[src/rtl/carry_prefix_pipe_pkg.sv]
// Shared ALU constants for the prefix adder and the pg stage.
// S1_LEVELS is the number of prefix levels evaluated before the S2 register.
package carry_prefix_pipe_pkg;
  localparam int ALU_WIDTH     = 17;
  localparam int PREFIX_LEVELS = 5;
  localparam int S1_LEVELS     = 3;
endpackage

[src/rtl/carry_prefix_pipe_pg_dot.sv]
// Kogge-Stone prefix operator: (G,P)hi o (G,P)lo.
module pg_dot (
  input  logic g_hi,
  input  logic p_hi,
  input  logic g_lo,
  input  logic p_lo,
  output logic g_out,
  output logic p_out
);
  assign g_out = g_hi | (p_hi & g_lo);
  assign p_out = p_hi & p_lo;
endmodule

[src/rtl/carry_prefix_pipe.sv]
// Three-stage pipelined Kogge-Stone carry network with valid/ready handshake.
// Levels with spans 1,2,4 sit between S1 and S2; spans 8,16 sit between S2 and S3.
module carry_prefix_pipe
  import carry_prefix_pipe_pkg::*;
#(
  parameter int WIDTH = ALU_WIDTH
) (
  input  logic             clk,
  input  logic             rst,
  input  logic             in_valid,
  output logic             in_ready,
  input  logic [WIDTH-1:0] in_p,
  input  logic [WIDTH-1:0] in_g,
  input  logic             in_cin,
  output logic             out_valid,
  input  logic             out_ready,
  output logic [WIDTH-1:0] out_sum,
  output logic             out_cout,
  output logic             out_ovf
);
  logic             r_v1, r_v2, r_v3;
  logic [WIDTH-1:0] r1_p, r1_g;
  logic             r1_cin;
  logic [WIDTH-1:0] r2_g, r2_p_grp, r2_p;
  logic             r2_cin;
  logic [WIDTH-1:0] r3_sum;
  logic             r3_cout, r3_ovf;

  logic             w_ld1, w_ld2, w_ld3;
  logic [WIDTH-1:0] w_g0;
  logic [WIDTH-1:0] w_g_s1, w_p_s1, w_g_s2;
  logic             w_unused_p;

  assign w_ld3    = !r_v3 || out_ready;
  assign w_ld2    = !r_v2 || w_ld3;
  assign w_ld1    = !r_v1 || w_ld2;
  assign in_ready = w_ld1;

  // Carry-in folded in as a generate below bit 0.
  assign w_g0 = {r1_g[WIDTH-1:1], r1_g[0] | (r1_p[0] & r1_cin)};

  genvar lv, i;
  for (lv = 0; lv < S1_LEVELS; lv++) begin : g_s1
    localparam int SPAN = 1 << lv;
    logic [WIDTH-1:0] w_g_in, w_p_in, w_g, w_p;
    if (lv == 0) begin : g_first
      assign w_g_in = w_g0;
      assign w_p_in = r1_p;
    end else begin : g_next
      assign w_g_in = g_s1[lv-1].w_g;
      assign w_p_in = g_s1[lv-1].w_p;
    end
    for (i = 0; i < WIDTH; i++) begin : g_bit
      if (i >= SPAN) begin : g_dot
        pg_dot u_dot (
          .g_hi (w_g_in[i]),      .p_hi (w_p_in[i]),
          .g_lo (w_g_in[i-SPAN]), .p_lo (w_p_in[i-SPAN]),
          .g_out(w_g[i]),         .p_out(w_p[i])
        );
      end else begin : g_pass
        assign w_g[i] = w_g_in[i];
        assign w_p[i] = w_p_in[i];
      end
    end
  end
  assign w_g_s1 = g_s1[S1_LEVELS-1].w_g;
  assign w_p_s1 = g_s1[S1_LEVELS-1].w_p;

  for (lv = 0; lv < PREFIX_LEVELS - S1_LEVELS; lv++) begin : g_s2
    localparam int SPAN = 1 << (S1_LEVELS + lv);
    logic [WIDTH-1:0] w_g_in, w_p_in, w_g, w_p;
    if (lv == 0) begin : g_first
      assign w_g_in = r2_g;
      assign w_p_in = r2_p_grp;
    end else begin : g_next
      assign w_g_in = g_s2[lv-1].w_g;
      assign w_p_in = g_s2[lv-1].w_p;
    end
    for (i = 0; i < WIDTH; i++) begin : g_bit
      if (i >= SPAN) begin : g_dot
        pg_dot u_dot (
          .g_hi (w_g_in[i]),      .p_hi (w_p_in[i]),
          .g_lo (w_g_in[i-SPAN]), .p_lo (w_p_in[i-SPAN]),
          .g_out(w_g[i]),         .p_out(w_p[i])
        );
      end else begin : g_pass
        assign w_g[i] = w_g_in[i];
        assign w_p[i] = w_p_in[i];
      end
    end
  end
  assign w_g_s2 = g_s2[PREFIX_LEVELS-S1_LEVELS-1].w_g;
  // Group propagate of the last level has no consumer.
  assign w_unused_p = ^g_s2[PREFIX_LEVELS-S1_LEVELS-1].w_p;

  always_ff @(posedge clk or posedge rst) begin
    if (rst) begin
      r_v1     <= 1'b0;
      r_v2     <= 1'b0;
      r_v3     <= 1'b0;
      r1_p     <= '0;
      r1_g     <= '0;
      r1_cin   <= 1'b0;
      r2_g     <= '0;
      r2_p_grp <= '0;
      r2_p     <= '0;
      r2_cin   <= 1'b0;
      r3_sum   <= '0;
      r3_cout  <= 1'b0;
      r3_ovf   <= 1'b0;
    end else begin
      if (w_ld1) begin
        r_v1   <= in_valid;
        r1_p   <= in_p;
        r1_g   <= in_g;
        r1_cin <= in_cin;
      end
      if (w_ld2) begin
        r_v2     <= r_v1;
        r2_g     <= w_g_s1;
        r2_p_grp <= w_p_s1;
        r2_p     <= r1_p;
        r2_cin   <= r1_cin;
      end
      // c(i+1) = G[i], c0 = cin
      if (w_ld3) begin
        r_v3    <= r_v2;
        r3_sum  <= r2_p ^ {w_g_s2[WIDTH-2:0], r2_cin};
        r3_cout <= w_g_s2[WIDTH-1];
        r3_ovf  <= w_g_s2[WIDTH-1] ^ w_g_s2[WIDTH-2];
      end
    end
  end

  assign out_valid = r_v3;
  assign out_sum   = r3_sum;
  assign out_cout  = r3_cout;
  assign out_ovf   = r3_ovf;
endmodule

[config.mk]
export PLATFORM = ihp-sg13g2
export DESIGN_NAME = carry_prefix_pipe
export DESIGN_NICKNAME = d
export VERILOG_FILES = /design/src/rtl/carry_prefix_pipe_pkg.sv /design/src/rtl/carry_prefix_pipe_pg_dot.sv /design/src/rtl/carry_prefix_pipe.sv
export SDC_FILE = /design/constraint.sdc
export NUM_CORES = 1
export LEC_CHECK = 0
export BUFFER_PORTS_ARGS = -buffer_cell sg13g2_buf_2
export CORE_MARGIN = 25
export CORE_UTILIZATION = 50
export CTS_CLUSTER_SIZE = 6
export DETAILED_ROUTE_END_ITERATION = 16
export PLACE_DENSITY = 0.8
export RECOVER_POWER = 25
export SETUP_SLACK_MARGIN = 0.2
export SLEW_MARGIN = 40
export SYNTH_ARGS = -nofsm -noshare
export SYNTH_HDL_FRONTEND = slang
export SYNTH_SLANG_ARGS = --single-unit
[constraint.sdc]
create_clock -name clk -period 2.3 [get_ports clk]
set_input_delay 0.46 -clock clk [delete_from_list [all_inputs] [get_ports clk]]
set_output_delay 0.46 -clock clk [all_outputs]
set_load 0.005 [all_outputs]
Yosys cells after proc, flatten, opt, wreduce, memory -nomap -nowiden:

Cells that the tools add are included.

* bitwise operators: 157
* reductions and logical operators: 6

Operator list (number)
* $and A1 B1 Y1: 100
* $or A1 B1 Y1: 55
* $xor A17 B17 Y17: 1
* $logic_not A1 Y1: 3
* $logic_or A1 B1 Y1: 3
* $xor A1 B1 Y1: 1

* bits in registers: 109
* input bits: 39
* output and inout port bits: 21

Longest topological paths before layout:

Gate-level depths: netlist of the first run.

* word-level depth: 8
* mapped depth: 8

By module:

Synthesis of the first run repeated with hierarchy kept, for this count alone.

* cells, all modules: 381
* area total of the unflattened synthesis: 8867.0 um^2

By module, submodules not included
* carry_prefix_pipe: instances 1, cells each 273, area each 7691.2 um^2, sequential area each 5290.8 um^2
* pg_dot: instances 54, cells each 2, area each 21.8 um^2, sequential area each 0.0 um^2

Worst setup path before layout of the first run:

No wires, ideal clock.

* path type: in2out
* start point: input port out_ready
* end point: output port in_ready
* data arrival time: 993 ps
* data required time: 1840 ps
* setup slack: 847 ps
* stages on the path: 7
* path buffers: 4
* cells stage by stage: nor2b_2 buf_2 and2_1 buf_2 nand2_2 buf_8 buf_16

* cells in the longest elaborated chain, start to end: 3

RTL lines
* from (decl): RTL line carry_prefix_pipe.sv:16 `input logic out_ready,`
* $logic_or A1 B1 Y1: RTL line carry_prefix_pipe.sv:34 `assign w_ld3 = !r_v3 || out_ready;`
* $logic_or A1 B1 Y1: RTL line carry_prefix_pipe.sv:35 `assign w_ld2 = !r_v2 || w_ld3;`
* $logic_or A1 B1 Y1: RTL line carry_prefix_pipe.sv:36 `assign w_ld1 = !r_v1 || w_ld2;`
* to (decl): RTL line carry_prefix_pipe.sv:11 `output logic in_ready,`

Every way passes these cells.

Worst setup path in the final report of the first run:

* start point: register r_v3 (netlist: out_valid)
* end point: output port in_ready

* cells in the longest elaborated chain, start to end: 4

RTL lines
* from (decl): RTL line carry_prefix_pipe.sv:21 `logic r_v1, r_v2, r_v3;`
* from (signal assigned): RTL line carry_prefix_pipe.sv:127 `r_v3 <= r_v2;`
* $logic_not A1 Y1: RTL line carry_prefix_pipe.sv:34
* $logic_or A1 B1 Y1: RTL line carry_prefix_pipe.sv:34
* $logic_or A1 B1 Y1: RTL line carry_prefix_pipe.sv:35
* $logic_or A1 B1 Y1: RTL line carry_prefix_pipe.sv:36

Every way passes these cells.

==> results of run 1 <==
-- area by class of cell --
type	instances	area, um^2
fillers	829	6719
flip-flops and latches	101	4948
multi-input cells	258	2908
clock inverters	11	59.88
inverters	8	43.55
clock buffers	17	391.9
repair buffers	95	796.5
-- power breakdown --
part	internal [mW]	total, mW	switching (mW)
clock network	0.539	0.954	0.414
logic	0.255	0.488	0.233
registers	2.67	2.80	0.135
-- path summary, 6_finish.rpt --
kind                                    startpoint                             to  slack (ns)  cells after the start
min                        out_sum[13]$_DFFE_PP0P_        out_sum[13]$_DFFE_PP0P_        0.28                      2
max in group asynchronous                      rst  g_s1[0].w_p_in[3]$_DFFE_PP0P_        1.15                      5
max reg2reg                  out_valid$_DFFE_PP0P_  g_s1[0].w_p_in[3]$_DFFE_PP0P_        0.79                      6
min reg2reg                out_sum[13]$_DFFE_PP0P_        out_sum[13]$_DFFE_PP0P_        0.28                      2
max                          out_valid$_DFFE_PP0P_                       in_ready        0.53                      4
min in group asynchronous                      rst  g_s2[0].w_g_in[3]$_DFFE_PP0P_        0.59                      3
-- synthesized netlist by cell type --
| master | count | area, um^2 |
|---|---|---|
| a21o_1 | 7 | 88.91 |
| a21oi_1 | 38 | 344.7 |
| a221oi_1 | 2 | 29.03 |
| a22oi_1 | 4 | 43.39 |
| and2_1 | 4 | 36.29 |
| and3_1 | 1 | 12.70 |
| and4_1 | 3 | 43.55 |
| buf_1 | 9 | 65.32 |
| buf_16 | 3 | 136.1 |
| buf_2 | 3 | 27.22 |
| buf_8 | 1 | 23.59 |
| dfrbpq_1 | 101 | 4948 |
| inv_1 | 8 | 43.55 |
| mux2_1 | 55 | 997.9 |
| nand2_1 | 41 | 297.6 |
| nand2_2 | 1 | 10.89 |
| nand2b_1 | 9 | 81.65 |
| nand3_1 | 5 | 45.36 |
| nand3b_1 | 1 | 12.70 |
| nand4_1 | 4 | 43.55 |
| nor2_1 | 17 | 123.4 |
| nor2b_1 | 1 | 9.072 |
| nor2b_2 | 1 | 12.70 |
| nor3_1 | 4 | 36.29 |
| o21ai_1 | 38 | 344.7 |
| or2_1 | 4 | 36.29 |
| xnor2_1 | 11 | 159.7 |
| xor2_1 | 7 | 101.6 |
-- worst register-to-register path, stage delays in order, from the launching register on --
cell and delay (ns):
dfrbpq_1 0.21, nor2b_1 0.27, and2_1 0.27, nand2_2 0.12, buf_1 0.16, buf_1 0.20, mux2_1 0.17
-- routing by layer --
layer	wire (um)	part of all wire (%)
Metal2	7445	54
Metal3	6110	44
Metal4	279	2.0
Metal5	0	0
-- registers in the layout (all words and copies together), names as in the netlist --
| name | count |
|---|---|
| out_valid | 1 |
| r2_p | 16 |
| g_s2.w_g_in | 17 |
| g_s2.w_p_in | 10 |
| out_cout | 1 |
| r_v1 | 1 |
| out_sum | 17 |
| g_s1.w_p_in | 17 |
| r1_cin | 1 |
| r1_g | 17 |
| r2_cin | 1 |
| r_v2 | 1 |
| out_ovf | 1 |
-- through the flow --
step	instance area, um^2	std cells	setup WS [ns]	utilization, %
2_1_floorplan	8158	383	0.7489	-
4_1_cts	9155	490	0.6318	57.70
6_report	9148	490	0.5337	57.66
5_1_grt	9148	490	0.3947	57.66
3_3_place_gp	8704	462	0.6843	54.85
3_5_place_dp	8704	462	0.6474	54.85
-- placed cells by master (no fill, tap or decap), drive strengths merged --
cell      n
inv      19
xnor2    11
o21ai    38
nand2    42
nand3b    1
dfrbpq  101
and4      3
buf     112
nor2     17
mux2     55
a221oi    2
xor2      7
or2       4
and2      4
and3      1
nor2b     2
a21o      7
a22oi     4
nand4     4
nand3     5
nor3      4
nand2b    9
a21oi    38
-- logic make-up after synthesis --
logic type,synth area share (%)
flip-flops,60.67
AND/OR/NAND/NOR,9.833
AO/OA/AOI/OAI,10.43
multiplexers,12.24
buffers and inverters,3.626
XOR/XNOR,3.204
==> flow_metrics.tcl, run 1 <==
set metrics [dict create \
    status "finished, violations left" \
    violations "fanout limit" \
    place_congestion 0.4830 \
    clock_latency_ns 0.34 \
    drc_errors 0 \
    setup_viol 0 \
    ctsHoldBuffers 0 \
    crit_buf_inv 1 \
    dp_hpwl_mm 11.07 \
    hold_slack_ns 0.2800 \
    clkTransAtPathRegs_ns 0.04 \
    via_per_inst 6.222 \
    crit_chain "nor2b_1 > and2_1 > nand2_2 > buf_2" \
    clk_path_buf_depth 2 \
    drv_slew 0 \
    grt-ovfl-total 0 \
    crit_family "simple AND/OR/NAND/NOR gates" \
    p_leak_nw 476.3 \
    avgSynthCellArea_um2 21.29 \
    drt-pass1-iter-count 4 \
    metal2_usage_pct 15.51 \
    ys_seq_elements 101 \
    dr.first_iter.drc_count 115 \
    grt_pass1_wl_mm 21.84 \
    h-tree-depth 4 \
    rsz0062_at_grt "false" \
    tap_cells 0 \
    syn-cell-area_um2 8156 \
    end_kind "output pin" \
    grt_max_degree 17 \
    slowest_delay_ns 0.27 \
    power.density_nw_per_um2 464.1 \
    grt.busiest_layer "Metal2" \
    grt_util_all_layers_pct 6.222 \
    metal3_usage_pct 9.859 \
    antenna_cells 0 \
    cts_sinks 101 \
    post_cts_resized 0 \
    post-cts-setup-buffers 0 \
    worstMarginPinSlew_ns 0.3881 \
    die_y_um 177.7 \
    portBuffers 59 \
    hold_viol 0 \
    wl_per_cell_um 28.23 \
    area_growth_pct 12.17 \
    tritoncts "built" \
    vdd_drop_max_uv 6282 \
    yosys_warnings 1 \
    netlist_instances 383 \
    drv_fanout 1 \
    critPathLaunchType "flop" \
    fin_setup_tns_ns 0 \
    cts_buffers 17 \
    clock_skew_ns 0.01169 \
    drt_wl_total_mm 13.84 \
    worstPathArrival_ns 1.31 \
    placementRows 33 \
    cts-root-buf "buf_4" \
    period_share_pct 76.79 \
    nNetsFinal 520 \
    layout-drive-gt1-share_pct 15.71 \
    ant_nets 0 \
    slowest_stage "nor2b_1" \
    antenna_found_initial 0 \
    min_period_ns 1.766 \
    use_metal4_pct 0.1583 \
    pin_count 60 \
    design_power_total_mw 4.246 \
    path_max_fanout 8 \
    max_freq_mhz 566.2 \
    path_class "flop to output pin" \
    grt_pass1_vias 3265 \
    syn_nets 422 \
    cap_violations 0 \
    hold_class "flop to flop" \
    relSlewSlack_pct 84.52 \
    worstPathRequired_ns 1.84 \
    start_util_pct 51.40 \
    ys_types 28 \
    dieArea_um2 31580 \
    die_x_um 177.7 \
    coreArea_um2 15870 \
    yosysSeqAreaShare_pct 60.67 \
    route.vias.total 3049 \
]
Note: power is estimated with default switching activity, not from simulation.
==> run 2: changes to the inputs <==
- ABC_AREA: default -> 1
- clock period: 2.3 -> 1.5 ns (I/O delays scaled with it)
==> run 2 against run 1 <==
The flow still finishes with violations (fanout limit). Combinational power rose by 63%. Area after synthesis decreased by 1.4%. Global-route usage grew 0.29 points. Cell area is 2.1% higher. Critical path type unchanged. Largest power group unchanged.
==> flow_metrics.tcl, run 2 <==
set metrics [dict create \
    min_from "in_cin" \
    tap_cells 0 \
    grt_util_all_layers_pct 6.507 \
    max_freq_mhz 792.4 \
    die_x_um 176.8 \
    avgSynthCellArea_um2 18.07 \
    clkTransAtPathRegs_ns 0.04 \
    route.vias.total 3333 \
    dr.first_iter.drc_count 157 \
    grt_max_degree 17 \
    rr_startpoint "out_valid$_DFFE_PP0P_" \
    ys_types 22 \
    drt-pass1-iter-count 4 \
    die_y_um 176.8 \
    relSlewSlack_pct 89.55 \
    synth_top_area_cell "dfrbpq_1" \
    place_congestion 0.5034 \
    critPathLaunchType "flop" \
    pin_count 60 \
    syn-cell-area_um2 8041 \
    placementRows 33 \
    final_common_cell "dfrbpq_1" \
    design_power_total_mw 6.560 \
    area_growth_pct 16.16 \
    via_per_inst 5.868 \
    yosysSeqAreaShare_pct 61.53 \
    cap_violations 0 \
    status "finished, violations left" \
    end_kind "output pin" \
    grt-ovfl-total 0 \
    grt_pass1_vias 3557 \
    path_max_fanout 2 \
    antenna_found_initial 0 \
    worstPathRequired_ns 1.20 \
    antenna_cells 0 \
    whs_endpoint "r1_cin$_DFFE_PP0P_" \
    hold_class "input pin to flop" \
    hold_viol 0 \
    p_leak_nw 455.0 \
    ff2ff_setup_slack_ns 0.32 \
    ant_nets 0 \
    syn_nets 484 \
    clk_path_buf_depth 2 \
    portBuffers 59 \
    ctsHoldBuffers 0 \
    nNetsFinal 598 \
    r2r_end "g_s2[0].w_g_in[16]$_DFFE_PP0P_" \
    finish.utilization_pct 59.32 \
    rsz0062_at_grt "true" \
    most-common-layout-cells "101 x dfrbpq_1, 85 x nand2_1, 65 x buf_2, 63 x o21ai_1, 46 x inv_1" \
    period_share_pct 84.13 \
    clock_latency_ns 0.34 \
    fin_setup_tns_ns 0 \
    yosys.area.top_type_share_pct 61.53 \
    fillers 817 \
    cts_sinks 101 \
    h-tree-depth 4 \
    netlist_top_cells_count "101 x dfrbpq_1, 86 x nand2_1, 63 x o21ai_1" \
    cts_buffers 17 \
    clock_skew_ns 0.004804 \
    coreArea_um2 15750 \
    path_class "flop to output pin" \
    hold_path_depth 3 \
    worstPathArrival_ns 0.96 \
    tritoncts "built" \
    dr_wl_metal3_mm 6.698 \
    ys_top_cells_by_area "dfrbpq_1 62%, nand2_1 7.8%, o21ai_1 7.1%" \
    drc_errors 0 \
    dp_hpwl_mm 11.40 \
    violations "fanout limit" \
    cts-root-buf "buf_4" \
    vdd_drop_max_uv 15230 \
    grt_pass1_wl_mm 22.87 \
    reg2regPathDepth 8 \
    ys_seq_elements 101 \
    top_layer_used "Metal5" \
    drv_slew 0 \
    wl_metal2_mm 7.219 \
    wl_per_cell_um 25.54 \
    start_util_pct 51.07 \
    drv_fanout 1 \
    power.density_nw_per_um2 702.3 \
    worstMarginPinSlew_ns 0.2621 \
    yosysMostFrequentCell "dfrbpq_1" \
    min_period_ns 1.262 \
    layout-drive-gt1-share_pct 15.67 \
    netlist_instances 445 \
    dieArea_um2 31270 \
    yosys_warnings 1 \
    setup_viol 0 \
    route.metal4.wl_um 568 \
    drt_wl_total_mm 14.50 \
    synth_top_flop_cell "dfrbpq_1" \
]
## run 2: cell types whose count changed in the layout (fill, tap and decap cells not counted), moves of 4 or more
cell     previous run  this run
a21o_1              7         3
a21oi_1            38        44
buf_1              36        44
buf_2              59        65
inv_1              19        46
mux2_1             55        22
nand2_1            41        85
nand4_1             4         0
nor2_1             17        31
o21ai_1            38        63
or2_1               4         0
## run 2: kinds of logic after synthesis
logic type | count (synthesis) | share of synthesized area [%]
AND/OR/NAND/NOR | 138 | 13.02
AO/OA/AOI/OAI | 114 | 13.09
flip-flops | 101 | 61.53
buffers and inverters | 53 | 4.332
multiplexers | 22 | 4.964
XOR/XNOR | 17 | 3.069
## run 2: final cells by class
| cell class | count | area, um^2 | share of cell area, % |
|---|---|---|---|
| clock inverter | 11 | 59.88 | 0.6410 |
| sequential | 101 | 4948 | 52.97 |
| clock buffer | 17 | 391.9 | 4.196 |
| inverter | 35 | 190.5 | 2.040 |
| multi-input combinational | 291 | 2756 | 29.51 |
| timing repair buffer | 113 | 994.3 | 10.64 |
## run 2: metrics by stage
step	instances	hold WS, ns	instance area, um^2	setup WS, ns
after floorplan	445	0.2631	8047	0.3836
after global placement	535	0.2814	8811	0.1796
after detailed placement	535	0.2811	8811	0.1388
after CTS	567	0.1068	9312	0.2022
after global routing	568	0.08460	9341	0.1272
final	568	0.1215	9341	0.2381
## run 2: how the worst max path moves through the flow
stage / start / endpoint / depth (start not counted)
4_1_cts: out_valid$_DFFE_PP0P_ / in_ready / 5
3_3_place_gp: out_ready / r1_g[3]$_DFFE_PP0P_ / 7
5_1_grt: out_valid$_DFFE_PP0P_ / in_ready / 5
2_1_floorplan: out_ready / in_ready / 5
6_report: out_valid$_DFFE_PP0P_ / in_ready / 5
3_5_place_dp: out_ready / g_s1[0].w_p_in[16]$_DFFE_PP0P_ / 9
## run 2: layer usage
| layer | track usage (%) | up-vias |
|---|---|---|
| Metal1 | - | 1795 |
| Metal2 | 15.84 | 1449 |
| Metal5 | 0 | - |
| Metal4 | 0.1721 | 4 |
| Metal3 | 10.60 | 85 |
## run 2: worst max-delay path, stage by stage, from the launching register on
cell and delay, ns:
dfrbpq_1 0.18, nand2b_1 0.09, nor2_2 0.11, nand2_2 0.08, buf_8 0.09, buf_8 0.07
## run 2: what timing repair did
action / 4_1_cts / 5_1_grt
gates resized for setup: 3 / 5
setup endpoints to repair: 1 / 26
setup buffers: 4 / 1
pin swaps: 2 / 2
## run 2: power by group
group / internal (mW) / switching [mW]
sequential: 4.11 / 0.179
clock: 0.827 / 0.643
combinational: 0.379 / 0.417
==> run 3: changes to the inputs <==
- ABC_AREA: 1 -> 0
- clock period: 1.5 -> 1.1 ns (I/O delays scaled with it)
==> run 3 against run 2 <==
The run ends with fanout limit, setup timing unresolved. Clock power is 40% higher. Utilization increased by 7.9 points. Combinational power up 100%.
==> flow_metrics.tcl, run 3 (synthesis gave the netlist of run 1 again) <==
set metrics [dict create \
    status "finished, violations left" \
    violations "fanout limit, setup timing" \
    critPathLaunchType "flop" \
    clock_skew_ns 0.01103 \
    worstPathArrival_ns 1.00 \
    drv_slew 0 \
    placementRows 33 \
    path_class "flop to output pin" \
    period_share_pct 110.9 \
    grt_util_all_layers_pct 6.858 \
    path_max_fanout 2 \
    cts_sinks 101 \
    worstMarginPinSlew_ns 0.2679 \
    area_growth_pct 30.81 \
    fillers 663 \
    final_common_cell "dfrbpq_1" \
    hold_path_depth 2 \
    dp_hpwl_mm 11.28 \
    end_kind "output pin" \
    max_freq_mhz 819.9 \
    dpl_cell_area_um2 8892 \
    grt_max_degree 17 \
    reg2regPathDepth 10 \
    tap_cells 0 \
    r2r_end "g_s1[0].w_p_in[3]$_DFFE_PP0P_" \
    worstPathRequired_ns 0.88 \
    wl_per_cell_um 34.06 \
    coreArea_um2 15870 \
    dieArea_um2 31580 \
    die_x_um 177.7 \
    drv_fanout 1 \
    rsz0062_at_grt "true" \
    hold_class "input pin to flop" \
    antenna_found_initial 0 \
    hold_viol 0 \
    die_y_um 177.7 \
    setup_viol 30 \
    place_congestion 0.4827 \
    grt_pass1_wl_mm 23.78 \
    ant_nets 0 \
    portBuffers 59 \
    grt_pass1_vias 3435 \
    route.vias.total 3638 \
    grt-ovfl-total 0 \
    design_area_um2 10670 \
    min_period_ns 1.220 \
    layout-drive-gt1-share_pct 30.54 \
    design_power_total_mw 9.576 \
    relSlewSlack_pct 89.32 \
    dr.first_iter.drc_count 276 \
    nNetsFinal 567 \
    clock_latency_ns 0.35 \
    power.density_nw_per_um2 897.6 \
    cap_violations 0 \
    h-tree-depth 4 \
    cts-root-buf "buf_4" \
    clkTransAtPathRegs_ns 0.04 \
    fin_ws_ns -0.1197 \
    drc_errors 0 \
    drt_wl_total_mm 18.29 \
    rr_startpoint "out_valid$_DFFE_PP0P_" \
    min_from "in_valid" \
    p_leak_nw 431.6 \
    drt-pass1-iter-count 4 \
    most-common-layout-cells "84 x dfrbpq_1, 64 x buf_2, 55 x mux2_1, 38 x o21ai_1, 38 x buf_1" \
    start_util_pct 51.40 \
    via_per_inst 6.775 \
    whs_endpoint "r_v1$_DFFE_PP0P_" \
    antenna_cells 0 \
    cts_buffers 17 \
    ff2ff_setup_slack_ns -0.12 \
    vdd_drop_max_uv 7135 \
    dp_slack_ns 0.01703 \
    tritoncts "built" \
    clk_path_buf_depth 2 \
    pin_count 60 \
]
==> run 3: cell types whose count changed in the layout (fill, tap and decap cells not counted), moves of 8 or more <==
cell      change
a21oi_1      -12
buf_8        +17
buf_16       +18
nand2_1      -48
mux2_1       +33
nor2_1       -23
dfrbpq_1     -17
dfrbpq_2     +17
nor2_2        +8
inv_1        -27
o21ai_1      -25
==> run 3: worst max-delay path by stage <==
stage	start	end	slack (ns)	cells after the start
3_3_place_gp	out_ready	g_s2[0].w_p_in[11]$_DFFE_PP0P_	0.05	7
3_5_place_dp	out_ready	r2_p[6]$_DFFE_PP0P_	0.02	6
5_1_grt	out_valid$_DFFE_PP0P_	in_ready	-0.19	5
6_report	out_valid$_DFFE_PP0P_	in_ready	-0.12	5
4_1_cts	out_valid$_DFFE_PP0P_	in_ready	-0.09	5
2_1_floorplan	out_valid$_DFFE_PP0P_	g_s1[0].w_p_in[10]$_DFFE_PP0P_	0.1	8
==> run 3: through the flow <==
step / setup TNS (ns) / hold WS (ns) / std cells / util (%)
6_report: -3.158 / 0.03435 / 537 / 67.24
5_1_grt: -5.390 / 0.003633 / 537 / 67.24
4_1_cts: -1.520 / 0.03296 / 516 / 62.37
3_5_place_dp: 0 / 0.2748 / 475 / 56.04
3_3_place_gp: 0 / 0.2713 / 475 / 56.04
2_1_floorplan: 0 / 0.2629 / 383 / -
==> run 3: power breakdown <==
part / total (mW) / switching [mW] / internal [mW]
combinational: 1.59 / 0.657 / 0.932
clock: 2.06 / 0.927 / 1.13
sequential: 5.93 / 0.318 / 5.61
total: 9.58 / 1.90 / 7.67
==> run 3: critical path: stages (launching register included) <==
cell and delay (ns):
dfrbpq_2 0.19, nor2b_2 0.11, and2_2 0.12, nand2_2 0.07, buf_8 0.09, buf_8 0.07
==> run 3: repair_timing <==
item / 4_1_cts / 5_1_grt
resized for setup: 59 / 82
setup endpoints to repair: 62 / 109
setup buffers: 13 / 21
hold buffers: 0 / 0
pin swaps: 4 / 11
==> run 3: layer usage <==
metal	track usage, %	vias up	wire length, um
Metal5	0.07892	-	8
Metal4	0.1439	2	1146
Metal1	-	1725	-
Metal2	18.19	1729	9995
Metal3	9.970	182	7140
==> run 3: layout make-up <==
type | count | area (um^2) | area share (%)
clock buffers | 17 | 391.9 | 3.673
clock inverters | 11 | 59.88 | 0.5612
inverters | 8 | 43.55 | 0.4082
multi-input cells | 258 | 3021 | 28.32
flip-flops and latches | 101 | 4979 | 46.67
repair buffers | 142 | 2174 | 20.37
